## config.mk

```make
export PLATFORM = ihp-sg13g2
export DESIGN_NAME = mbc_multi
export DESIGN_NICKNAME = d
export VERILOG_FILES = /design/src/rtl/mbc_pkg.sv /design/src/rtl/mbc_rtc.sv /design/src/rtl/mbc_multi.sv
export SDC_FILE = /design/constraint.sdc
export NUM_CORES = 1
export LEC_CHECK = 0
export BUFFER_PORTS_ARGS = -buffer_cell sg13g2_buf_2
export CAP_MARGIN = 20
export CORE_MARGIN = 20
export CORE_UTILIZATION = 29
export DETAILED_ROUTE_END_ITERATION = 10
export PLACE_DENSITY = 0.63
export SYNTH_ARGS = -nofsm -noshare
export SYNTH_HDL_FRONTEND = slang
export SYNTH_HIERARCHICAL = 1
export SYNTH_SLANG_ARGS = --single-unit
```

## constraint.sdc

```tcl
create_clock -name clk -period 1.35 [get_ports clk]
set_clock_uncertainty 0.05 [all_clocks]
set_input_delay 0.27 -clock clk [delete_from_list [all_inputs] [get_ports clk]]
set_output_delay 0.27 -clock clk [all_outputs]
set_load 0.02 [all_outputs]
```

## src/rtl/mbc_pkg.sv

```systemverilog
// Shared constants and types for the multi-kind cartridge memory bank controller.
package mbc_pkg;

   localparam logic [1:0] MBC_KIND_MBC1 = 2'd0;
   localparam logic [1:0] MBC_KIND_MBC3 = 2'd1;
   localparam logic [1:0] MBC_KIND_MBC5 = 2'd2;

   localparam int unsigned RTC_IDX_W = 3;
   localparam logic [RTC_IDX_W-1:0] RTC_SEC = 3'd0;
   localparam logic [RTC_IDX_W-1:0] RTC_MIN = 3'd1;
   localparam logic [RTC_IDX_W-1:0] RTC_HR  = 3'd2;
   localparam logic [RTC_IDX_W-1:0] RTC_DL  = 3'd3;
   localparam logic [RTC_IDX_W-1:0] RTC_DH  = 3'd4;

   // Regions keyed on iadr[15:13] (8 KiB windows) and iadr[15:14] (16 KiB ROM windows)
   localparam logic [2:0] REG_RAM_ENA = 3'b000;
   localparam logic [2:0] REG_BANK_LO = 3'b001;
   localparam logic [2:0] REG_BANK_HI = 3'b010;
   localparam logic [2:0] REG_MODE    = 3'b011;
   localparam logic [2:0] REG_RAM     = 3'b101;
   localparam logic [1:0] ROM_FIXED   = 2'b00;
   localparam logic [1:0] ROM_SWITCH  = 2'b01;

   typedef struct packed {
      logic       carry;
      logic       halt;
      logic [8:0] day;
      logic [4:0] hr;
      logic [5:0] min;
      logic [5:0] sec;
   } rtc_regs_t;

endpackage

```

## src/rtl/mbc_rtc.sv

```systemverilog
// MBC3 real-time clock: live counters, latch sequence and latched read-back copy.
module mbc_rtc
   import mbc_pkg::*;
(
   input  logic                 clk,
   input  logic                 reset_n,
   input  logic                 tick,
   input  logic                 wr,
   input  logic                 latch_wr,
   input  logic [RTC_IDX_W-1:0] idx,
   input  logic [7:0]           wdata,
   output logic [7:0]           rdata
);

   rtc_regs_t live, live_nxt, latched;
   logic      latch_armed;

   // Tick cascade first, then a CPU write overrides the addressed register
   always_comb begin : live_update
      live_nxt = live;
      if (tick && !live.halt) begin
         if (live.sec == 6'd59) begin
            live_nxt.sec = 6'd0;
            if (live.min == 6'd59) begin
               live_nxt.min = 6'd0;
               if (live.hr == 5'd23) begin
                  live_nxt.hr = 5'd0;
                  if (live.day == 9'd511) begin
                     live_nxt.day   = 9'd0;
                     live_nxt.carry = 1'b1;
                  end else begin
                     live_nxt.day = live.day + 9'd1;
                  end
               end else begin
                  live_nxt.hr = live.hr + 5'd1;
               end
            end else begin
               live_nxt.min = live.min + 6'd1;
            end
         end else begin
            live_nxt.sec = live.sec + 6'd1;
         end
      end
      if (wr) begin
         case (idx)
            RTC_SEC: live_nxt.sec      = wdata[5:0];
            RTC_MIN: live_nxt.min      = wdata[5:0];
            RTC_HR:  live_nxt.hr       = wdata[4:0];
            RTC_DL:  live_nxt.day[7:0] = wdata;
            RTC_DH: begin
               live_nxt.day[8] = wdata[0];
               live_nxt.halt   = wdata[6];
               live_nxt.carry  = wdata[7];
            end
            default: ;
         endcase
      end
   end

   always_ff @(posedge clk) begin
      if (!reset_n) begin
         live        <= '0;
         latched     <= '0;
         latch_armed <= 1'b0;
      end else begin
         live <= live_nxt;
         if (latch_wr) begin
            latch_armed <= (wdata == 8'h00);
            if (latch_armed && wdata == 8'h01) latched <= live;
         end
      end
   end

   always_comb begin : read_mux
      rdata = 8'h00;
      case (idx)
         RTC_SEC: rdata = {2'b00, latched.sec};
         RTC_MIN: rdata = {2'b00, latched.min};
         RTC_HR:  rdata = {3'b000, latched.hr};
         RTC_DL:  rdata = latched.day[7:0];
         RTC_DH:  rdata = {latched.carry, latched.halt, 5'b00000, latched.day[8]};
         default: rdata = 8'h00;
      endcase
   end

endmodule

```

## src/rtl/mbc_multi.sv

```systemverilog
// Run-time selectable MBC1/MBC3/MBC5 bank controller; define MBC_RTC_EN to
// build in the MBC3 real-time clock (mbc_rtc).
module mbc_multi
   import mbc_pkg::*;
#(
   parameter  int unsigned ROM_BANK_W = 9,
   parameter  int unsigned RAM_BANK_W = 4,
   localparam int unsigned OADR_W     = ROM_BANK_W + 14
) (
   input  logic              clk,
   input  logic              reset_n,
   input  logic [1:0]        kind,
   input  logic              default_mode,
   input  logic [15:0]       iadr,
   input  logic [7:0]        data,
   input  logic              read,
   input  logic              write,
   input  logic              rtc_tick,
   output logic [OADR_W-1:0] oadr,
   output logic              sel_rom,
   output logic              sel_ram,
   output logic              sel_rtc,
   output logic [7:0]        rtc_rdata
);

   localparam int unsigned BANK_TMP_W = 16;

   logic [ROM_BANK_W-1:0] rom_bank, rom_bank_nxt, eff_bank;
   logic [RAM_BANK_W-1:0] ram_bank, ram_bank_nxt;
   logic [BANK_TMP_W-1:0] rom_wide, ram_wide;
   logic                  ena_ram, ena_ram_nxt, mode, mode_nxt, write_q, commit;
   logic                  rtc_sel;
   logic [7:0]            rtc_val;
   logic [2:0]            wreg;
   logic                  kind_mbc1, kind_mbc3;
   logic                  unused;

   assign wreg      = iadr[15:13];
   assign kind_mbc1 = (kind == MBC_KIND_MBC1);
   assign kind_mbc3 = (kind == MBC_KIND_MBC3);
   assign commit    = write & ~write_q;

`ifdef MBC_RTC_EN
   logic [RTC_IDX_W-1:0] rtc_idx, rtc_idx_nxt;
   logic                 rtc_sel_nxt;

   always_ff @(posedge clk) begin
      if (!reset_n) begin
         rtc_sel <= 1'b0;
         rtc_idx <= '0;
      end else begin
         rtc_sel <= rtc_sel_nxt;
         rtc_idx <= rtc_idx_nxt;
      end
   end

   mbc_rtc u_rtc (
      .clk      (clk),
      .reset_n  (reset_n),
      .tick     (rtc_tick),
      .wr       (commit && wreg == REG_RAM && rtc_sel && ena_ram),
      .latch_wr (commit && kind_mbc3 && wreg == REG_MODE),
      .idx      (rtc_idx),
      .wdata    (data),
      .rdata    (rtc_val)
   );

   assign unused = read;
`else
   assign rtc_sel = 1'b0;
   assign rtc_val = 8'h00;
   assign unused  = read ^ rtc_tick;
`endif

   // Bank-register updates; wide temporaries let oversized fields drop silently
   always_comb begin : write_decode
      rom_wide    = BANK_TMP_W'(rom_bank);
      ram_wide    = BANK_TMP_W'(ram_bank);
      ena_ram_nxt = ena_ram;
      mode_nxt    = mode;
`ifdef MBC_RTC_EN
      rtc_sel_nxt = rtc_sel;
      rtc_idx_nxt = rtc_idx;
`endif
      if (commit) begin
         if (wreg == REG_RAM_ENA) ena_ram_nxt = (data[3:0] == 4'hA);
         if (kind_mbc1) begin
            case (wreg)
               REG_BANK_LO: rom_wide[4:0] = data[4:0];
               REG_BANK_HI: begin
                  if (!mode) rom_wide[6:5] = data[1:0];
                  else       ram_wide[1:0] = data[1:0];
               end
               REG_MODE:    mode_nxt = data[0];
               default: ;
            endcase
         end else if (kind_mbc3) begin
            case (wreg)
               REG_BANK_LO: rom_wide[6:0] = data[6:0];
               REG_BANK_HI: begin
                  if (data[7:3] == 5'd0) begin
                     ram_wide = BANK_TMP_W'(data[2:0]);
`ifdef MBC_RTC_EN
                     rtc_sel_nxt = 1'b0;
                  end else if (data <= 8'h0C) begin
                     rtc_sel_nxt = 1'b1;
                     rtc_idx_nxt = RTC_IDX_W'(data - 8'h08);
`endif
                  end
               end
               default: ;
            endcase
         end else begin
            case (wreg)
               REG_BANK_LO: begin
                  if (!iadr[12]) rom_wide[7:0] = data;
                  else           rom_wide[8]   = data[0];
               end
               REG_BANK_HI: ram_wide = BANK_TMP_W'(data[3:0]);
               default: ;
            endcase
         end
      end
      rom_bank_nxt = ROM_BANK_W'(rom_wide);
      ram_bank_nxt = RAM_BANK_W'(ram_wide);
   end

   always_ff @(posedge clk) begin
      if (!reset_n) begin
         rom_bank <= '0;
         ram_bank <= '0;
         ena_ram  <= 1'b0;
         mode     <= default_mode;
         write_q  <= 1'b0;
      end else begin
         rom_bank <= rom_bank_nxt;
         ram_bank <= ram_bank_nxt;
         ena_ram  <= ena_ram_nxt;
         mode     <= mode_nxt;
         write_q  <= write;
      end
   end

   // Bank 0 aliasing in the switchable window differs per controller kind
   always_comb begin : eff_bank_calc
      eff_bank = rom_bank;
      if (kind_mbc1 && rom_bank[4:0] == 5'd0) eff_bank[0] = 1'b1;
      else if (kind_mbc3 && rom_bank == '0)   eff_bank = ROM_BANK_W'(1);
   end

   always_comb begin : addr_decode
      oadr      = '0;
      sel_rom   = 1'b0;
      sel_ram   = 1'b0;
      sel_rtc   = 1'b0;
      rtc_rdata = 8'h00;
      if (iadr[15:14] == ROM_FIXED) begin
         sel_rom = 1'b1;
         oadr    = OADR_W'(iadr[13:0]);
      end else if (iadr[15:14] == ROM_SWITCH) begin
         sel_rom = 1'b1;
         oadr    = {eff_bank, iadr[13:0]};
      end else if (wreg == REG_RAM) begin
         oadr      = OADR_W'({ram_bank, iadr[12:0]});
         sel_ram   = ena_ram & ~rtc_sel;
         sel_rtc   = ena_ram & rtc_sel;
         rtc_rdata = rtc_sel ? rtc_val : 8'h00;
      end
      if (!reset_n) begin
         sel_rom   = 1'b0;
         sel_ram   = 1'b0;
         sel_rtc   = 1'b0;
         rtc_rdata = 8'h00;
      end
   end

endmodule

```

==> results_dict.tcl, run 1 <==
set metrics [dict create \
    timing.hold.ws_ns 0.203 \
    netlist_area_um2 2080 \
    via_per_inst 4.70 \
    syn_area_per_cell_um2 14.7 \
    antenna_found_initial 0 \
    drv_cap 0 \
    ys_types 24 \
    final_cells 219 \
    clock-root-buffer "buf_4" \
    syn2layout_area_growth_pct 34.3 \
    cts_setup_buffers 0 \
    finish.utilization 0.416 \
    rows 21 \
    dp.final_hpwl_um 4530 \
    tightest_slew_ns 0.205 \
    end_kind "output port" \
    crit_top_cell "buf_2" \
    clk_pin_slew_worst_paths_ns 0.04 \
    nets 253 \
    die_w_um 125 \
    min_period_over_period 0.939 \
    synthTopCellsByArea "dfrbpq_1, and2_1, mux2_1" \
    worstPathCellList "buf_2, nand2b_2, nand2_1, buf_1, and2_1, buf_2" \
    critPathBufInv 3 \
    core_area_um2 6710 \
    start_util 0.310 \
    cts_buffers 5 \
    cp_top_family "simple AND/OR/NAND/NOR gates" \
    clock_sinks 16 \
    cp-start-kind "input port" \
    grt_pass1_vias 1059 \
    cts_buffer_depth 2 \
    cts_tree "built" \
    critPathMaxFanout 7 \
    synth-seq-cells 16 \
    crit_path_end "oadr[1]" \
    final_layout_size_suffix_gt1_frac 0.329 \
    finalCriticalPeriod_ns 1.27 \
    ff2ff_path_depth 5 \
    drv_slew 0 \
    cts_max_level 2 \
    n_fill_cell 443 \
    reg2reg_to "rom_bank[1]" \
    outcome "complete, no violations" \
    first_pass_iters 4 \
    drv_fanout 0 \
    route.metal3.wl_um 2010 \
    slew_headroom 0.918 \
    detail-route-antenna-nets 0 \
    yosysTopAreaCell "dfrbpq_1" \
    wl_metal2_um 3190 \
    die_height_um 125 \
    setup_violations 0 \
    worst-setup-path-type "in -> out" \
    grt_max_degree 9 \
    cpMaxStageDelayCell "nand2b_2" \
    port_buffers 54 \
    required_ns 1.03 \
    powerDensity_nw_per_um2 387 \
    drc 0 \
    metal4_length_um 48 \
    cts_hold_buf 0 \
    via_count 1029 \
    antenna_cells 0 \
    hold_viol 0 \
    layout_commonest_cell "buf_2" \
    rsz0062_at_grt "no" \
    yosys_warnings 3 \
    nWellTaps 0 \
    slowest_delay_ns 0.14 \
    p_leak_nw 257 \
    max_freq_ghz 0.789 \
    grt_pass1_wl_um 7390 \
    crit_arrival_ns 0.95 \
    crit_cells 6 \
    crit_start "iadr[14]" \
    fin_tns_setup_ns 0 \
    yosys_most_used_dff "dfrbpq_1" \
    synth_cells 141 \
    reg2reg_from "write_q" \
    dp.cells 214 \
    hp-class "in -> reg" \
    die-area_um2 15500 \
    vdd_drop_max_mv 5.04 \
    gp_congestion 0.548 \
    ys_seq_area_frac 0.377 \
    gr-total-overflow 0 \
    clk_latency_ns 0.19 \
    wl_per_cell_um 23.9 \
    io_pins 66 \
    synth_top_area_share 0.377 \
    reg2reg_slack_ns 0.35 \
    grt.total_usage 0.0457 \
    finalWirelength_um 5240 \
    drtIter0Drc 21 \
    final_cell_mix "buf_2, and2_1, mux2_1" \
]
[stage by stage]
step / power, W / worst slack [ns] / cell area, µm²
CTS: 0.00108 / 0.0195 / 2760
detailed placement: 0.000839 / 0.0756 / 2690
global placement: 0.000838 / 0.0867 / 2690
global route: 0.00112 / 0.00163 / 2790
floorplan: 0.000769 / 0.254 / 2240
finish: 0.00108 / 0.0827 / 2790
[kinds of logic (layout without fill, tap and decap cells)]
logic type / Yosys count / in the layout / synth area share
mux: 17 / 17 / 0.148
flops: 16 / 16 / 0.377
compound gates: 11 / 11 / 0.0497
other cells: 2 / 25 / 0.00699
simple gates: 74 / 74 / 0.341
buf+inv: 21 / 76 / 0.0769
[per-layer routing]
metal | track usage | share of wire | up-vias
Metal1 | - | - | 606
Metal2 | 0.123 | 0.61 | 415
Metal3 | 0.0669 | 0.38 | 8
Metal4 | 0 | 0.0092 | 0
Metal5 | 0 | 0 | -
[cell type report]
type / instances / area [µm²] / share of cell area
tie cells: 25 / 181 / 0.0650
clock buffers: 5 / 72.6 / 0.0260
multi-input cells: 102 / 1140 / 0.409
flip-flops and latches: 16 / 795 / 0.285
repair buffers: 63 / 557 / 0.200
inverters: 8 / 43.5 / 0.0156
[where the power goes]
group	total, W	switching, W	internal [W]
clock	0.000244	0.000108	0.000135
combinational	0.000178	0.0000973	0.0000806
sequential	0.000659	0.00000464	0.000654
total	0.00108	0.000210	0.000870
[worst min-delay path by stage]
stage	from	endpoint	slack, ns	cells after the start
floorplan	ram_bank[3]	ram_bank[3]	0.22	2
global placement	ram_bank[3]	ram_bank[3]	0.24	2
detailed placement	ram_bank[3]	ram_bank[3]	0.24	2
CTS	write	write_q	0.20	2
global route	write	write_q	0.20	2
finish	write	write_q	0.20	2
[sequential cells by signal (all words and copies together), names as in the netlist]
register	cells
rom_bank	9
ram_bank	4
ena_ram	1
mode	1
write_q	1
[synth_stat cells, types with 2 or more instances]
library cell,count
and2_1,41
mux2_1,17
dfrbpq_1,16
buf_1,10
inv_1,8
a21oi_1,5
nand2_1,5
nor4_1,5
nand4_1,4
nor2_1,4
o21ai_1,4
buf_4,3
nor2b_1,3
or2_1,3
a22oi_1,2
nand2b_1,2
nand2b_2,2
[timing repair]
| item | in CTS | in global routing |
|---|---|---|
| endpoints found under the hold margin | 0 | 0 |
| setup endpoints to repair | 0 | 1 |
| gates resized for setup | 0 | 8 |
Power figures use the tool's default switching activity.
==> run 2, diff against run 1 <==
--- a/config.mk
+++ b/config.mk
@@ -11,6 +11,7 @@
 export CORE_UTILIZATION = 29
 export DETAILED_ROUTE_END_ITERATION = 10
 export PLACE_DENSITY = 0.63
+export RECOVER_POWER = 25
 export SYNTH_ARGS = -nofsm -noshare
 export SYNTH_HDL_FRONTEND = slang
 export SYNTH_HIERARCHICAL = 1
==> run 2 against run 1 <==
  * Sequential share of layout area rose by 0.11 points
  * Largest cell class unchanged
  * Fmax down 0.42%
  * Die area unchanged
  * Non-clock buffer count is the same
  * Count of clock-buffer cells in the layout unchanged
  * Critical endpoint is now oadr[14]
  * Combinational power barely moved
  * Total power is 0.14% lower
  * Via count increased by 0.58%
==> results_dict.tcl, run 2 (synthesized netlist as in run 1, its figures left out) <==
set metrics [dict create \
    outcome "complete, no violations" \
    max_freq_ghz 0.786 \
    gr-total-overflow 0 \
    clk_pin_slew_worst_paths_ns 0.04 \
    fin_area_um2 2780 \
    largest_register "rom_bank" \
    clock-root-buffer "buf_4" \
    cts_buffers 5 \
    finalWirelength_um 5250 \
    drtIter0Drc 27 \
    cp-start-kind "flop" \
    final_layout_size_suffix_gt1_frac 0.311 \
    nets 253 \
    die_w_um 125 \
    cts_tree "built" \
    drv_cap 0 \
    end_kind "output port" \
    wl_per_cell_um 24.0 \
    layout_commonest_cell "buf_2" \
    die-area_um2 15500 \
    tightest_slew_ns 0.204 \
    drv_fanout 0 \
    reg2reg_from "write_q" \
    crit_start "rom_bank[3]" \
    final_cell_mix "buf_2, and2_1, mux2_1" \
    largest_register_ffs 9 \
    port_buffers 54 \
    detailed_place.area_um2 2690 \
    clk_latency_ns 0.19 \
    slew_headroom 0.919 \
    cts_max_level 2 \
    finalCriticalPeriod_ns 1.27 \
    io_pins 66 \
    p_leak_nw 257 \
    min_period_over_period 0.943 \
    fin_tns_setup_ns 0 \
    min-delay-start "write" \
    grt.total_usage 0.0457 \
    via_count 1035 \
    rsz0062_at_grt "no" \
    n_fill_cell 447 \
    syn2layout_area_growth_pct 33.8 \
    detail-route-antenna-nets 0 \
    critPathMaxFanout 3 \
    grt_max_degree 9 \
    antenna_found_initial 0 \
    clock_sinks 16 \
    via_per_inst 4.73 \
    required_ns 1.03 \
    first_pass_iters 4 \
    gp_congestion 0.548 \
    largestRegisters "rom_bank x9, ram_bank x4" \
    powerDensity_nw_per_um2 388 \
    cts_hold_buf 0 \
    drc 0 \
    setup_violations 0 \
    hp-class "in -> reg" \
    cts_buffer_depth 2 \
    drv_slew 0 \
    grt_pass1_wl_um 7390 \
    dp.final_hpwl_um 4530 \
    start_util 0.310 \
    nWellTaps 0 \
    vdd_drop_max_mv 4.76 \
    core_area_um2 6710 \
    die_height_um 125 \
    grt_pass1_vias 1059 \
    antenna_cells 0 \
    worst-setup-path-type "reg -> out" \
    rows 21 \
    crit_arrival_ns 0.95 \
    hold_viol 0 \
]
[run 2: cell count changes in the layout (fill, tap and decap cells not counted)]
cell,change
nand2b_1,+1
buf_2,-3
buf_1,+3
nand2b_2,-1
[run 2: stage by stage]
stage / cells / hold slack, ns / setup slack, ns / total power [W] / utilization
after floorplan: 164 / 0.223 / 0.254 / 0.000769 / -
after global placement: 214 / 0.240 / 0.0867 / 0.000838 / 0.400
after detailed placement: 214 / 0.240 / 0.0756 / 0.000839 / 0.400
after CTS: 219 / 0.201 / 0.0195 / 0.00108 / 0.411
after global routing: 219 / 0.193 / 0.00163 / 0.00112 / 0.415
final: 219 / 0.198 / 0.0773 / 0.00108 / 0.415
[run 2: path summary, 6_finish.rpt]
path,cells after the start,slack (ns),endpoint
setup reg to reg,5,0.32,rom_bank[1]
setup / recovery,5,0.08,oadr[14]
hold / removal,2,0.20,write_q
hold reg to reg,2,0.25,ram_bank[3]
[run 2: power by group]
part | switching [W] | internal [W]
combinational | 0.0000973 | 0.0000791
clock | 0.000108 | 0.000135
sequential | 0.00000467 | 0.000654
total | 0.000210 | 0.000868
[run 2: cell type report]
class | instances | area (µm²) | share of cell area
clock buffer | 5 | 72.6 | 0.0261
sequential | 16 | 795 | 0.286
tie | 25 | 181 | 0.0653
multi-input combinational | 102 | 1140 | 0.409
timing repair buffer | 63 | 552 | 0.198
inverter | 8 | 43.5 | 0.0157
[run 2: critical path, stage by stage (launching register included)]
cell,delay [ns]
dfrbpq_2,0.19
nor4_2,0.15
and2_1,0.11
a21oi_1,0.06
o21ai_1,0.13
buf_2,0.13
[run 2: per-layer routing]
metal	routed length [µm]	up-vias	share of wire	global-route usage
Metal1	-	606	-	-
Metal2	3180	421	0.61	0.123
Metal3	2020	8	0.38	0.0669
Metal4	51	0	0.0097	0
Metal5	0	-	0	0
[run 2: what timing repair did]
action,4_1_cts,5_1_grt
setup buffers,0,0
resized for setup,0,8
setup endpoints to repair,0,1
endpoints found under the hold margin,0,0
==> run 3, diff against run 2 <==
--- a/config.mk
+++ b/config.mk
@@ -10,8 +10,8 @@
 export CORE_MARGIN = 20
 export CORE_UTILIZATION = 29
 export DETAILED_ROUTE_END_ITERATION = 10
+export GPL_TIMING_DRIVEN = 0
 export PLACE_DENSITY = 0.63
-export RECOVER_POWER = 25
 export SYNTH_ARGS = -nofsm -noshare
 export SYNTH_HDL_FRONTEND = slang
 export SYNTH_HIERARCHICAL = 1
==> run 3 against run 2 <==
  * Count of clock-buffer cells in the layout is the same
  * Clock power hardly changed
  * Worst hold slack got worse by 0.00084 ns
  * Sequential share of layout area decreased by 1.7 points
  * Critical path depth up 3
  * Largest power group unchanged
  * Highest routed layer unchanged
==> results_dict.tcl, run 3 (synthesized netlist as in run 1, its figures left out) <==
set metrics [dict create \
    core_area_um2 6710 \
    slew_headroom 0.870 \
    via_per_inst 4.76 \
    io_pins 66 \
    setup_violations 0 \
    powerDensity_nw_per_um2 373 \
    hold_end "write_q" \
    clock_sinks 16 \
    timing.hold.ws_ns 0.197 \
    rows 21 \
    clock-root-buffer "buf_4" \
    syn2layout_area_growth_pct 41.7 \
    clk_pin_slew_worst_paths_ns 0.04 \
    cpMaxStageDelayCell "buf_4" \
    finish.utilization 0.439 \
    cts_buffer_depth 2 \
    final_layout_size_suffix_gt1_frac 0.342 \
    drv_fanout 0 \
    largest_register "rom_bank" \
    start_util 0.310 \
    nets 265 \
    outcome "complete, no violations" \
    p_leak_nw 246 \
    grt_max_degree 9 \
    finalCriticalPeriod_ns 1.29 \
    cts_hold_buf 0 \
    largestRegisters "rom_bank x9, ram_bank x4" \
    max_freq_ghz 0.773 \
    grt.total_usage 0.0481 \
    detailed_place.area_um2 2770 \
    largest_register_ffs 9 \
    tightest_slew_ns 0.327 \
    cts_buffers 5 \
    cts_max_level 2 \
    clk_latency_ns 0.18 \
    nWellTaps 0 \
    drv_slew 0 \
    wl_per_cell_um 23.4 \
    hold_viol 0 \
    worst-setup-path-type "in -> out" \
    reg2reg_to "rom_bank[0]" \
    n_fill_cell 447 \
    critPathMaxFanout 8 \
    metal4_length_um 42 \
    grt_pass1_wl_um 8120 \
    detail-route-antenna-nets 0 \
    die_w_um 125 \
    slowest_delay_ns 0.11 \
    via_count 1100 \
    first_pass_iters 4 \
    port_buffers 54 \
    antenna_found_initial 0 \
    die-area_um2 15500 \
    gp_congestion 0.540 \
    worstPathCellList "buf_2, buf_4, buf_4, nand2_2, buf_1, buf_4, and2_1, buf_2" \
    finalWirelength_um 5410 \
    layout_commonest_cell "buf_2" \
    end_kind "output port" \
    min-delay-start "write" \
    final_cell_mix "buf_2, and2_1, mux2_1" \
    drv_cap 0 \
    gr-total-overflow 0 \
    ff2ff_path_depth 4 \
    hp-class "in -> reg" \
    grt_pass1_vias 1188 \
    reg2reg_slack_ns 0.26 \
    cp-start-kind "input port" \
    crit_top_cell "buf_4" \
    vdd_drop_max_mv 5.50 \
    min_period_over_period 0.958 \
    wl_metal2_um 3240 \
    reg2reg_from "write_q" \
    drtIter0Drc 70 \
    cts_tree "built" \
    min_path_cells 2 \
    required_ns 1.03 \
    crit_arrival_ns 0.97 \
    die_height_um 125 \
    antenna_cells 0 \
    fin_area_um2 2940 \
    drc 0 \
    dp.final_hpwl_um 4660 \
    route.metal3.wl_um 2130 \
]
## run 3: changes by cell type in the layout (fill, tap and decap cells not counted), moves of 2 or more
cell and delta:
buf_1 +4, buf_4 +6, dfrbpq_1 +2, dfrbpq_2 -2
## run 3: where the power goes
part / internal (W) / total (W) / switching (W)
registers: 0.000653 / 0.000658 / 0.00000473
logic: 0.0000944 / 0.000196 / 0.000101
clock network: 0.000136 / 0.000244 / 0.000109
total: 0.000883 / 0.00110 / 0.000215
## run 3: area by class of cell
cell class	instances	area (µm²)	share of cell area
clock buffers	5	72.6	0.0246
inverters	8	43.5	0.0148
multi-input cells	102	1160	0.392
plain buffers	12	102	0.0345
flip-flops and latches	16	791	0.269
tie cells	25	181	0.0616
repair buffers	63	599	0.203
## run 3: metrics by stage
step | instances | setup slack, ns | TNS, ns | total power, W
after floorplan | 164 | 0.254 | 0 | 0.000769
after global placement | 218 | 0.0333 | 0 | 0.000845
after detailed placement | 223 | -0.163 | -1.53 | 0.000850
after CTS | 228 | 0.00298 | 0 | 0.00110
after global routing | 231 | -0.000164 | -0.000164 | 0.00115
final | 231 | 0.0568 | 0 | 0.00110
## run 3: what timing repair did
action / 4_1_cts / 5_1_grt
endpoints found under the setup margin: 10 / 11
gates resized for setup: 7 / 12
setup buffers: 0 / 4
pin swaps: 0 / 3
## run 3: routing by layer
layer   part of all wire  track usage  up-vias
Metal1                 -            -      630
Metal4            0.0078            0        0
Metal2              0.60        0.125      460
Metal3              0.39       0.0735       10
Metal5                 0            0        -
## run 3: how the worst max path moves through the flow
stage | to | start | cells after the start | slack (ns)
final | oadr[12] | iadr[15] | 8 | 0.06
after CTS | oadr[14] | rom_bank[4] | 5 | 0.003
after global routing | oadr[9] | iadr[15] | 8 | -0.0002
after detailed placement | sel_rom | reset_n | 7 | -0.16
after floorplan | rom_bank[1] | iadr[14] | 4 | 0.25
after global placement | rom_bank[0] | iadr[14] | 5 | 0.03
## run 3: worst max-delay path: cells and delay by family
family        cells  cell delay (ns)
buf+inv           6             0.54
simple gates      2             0.15
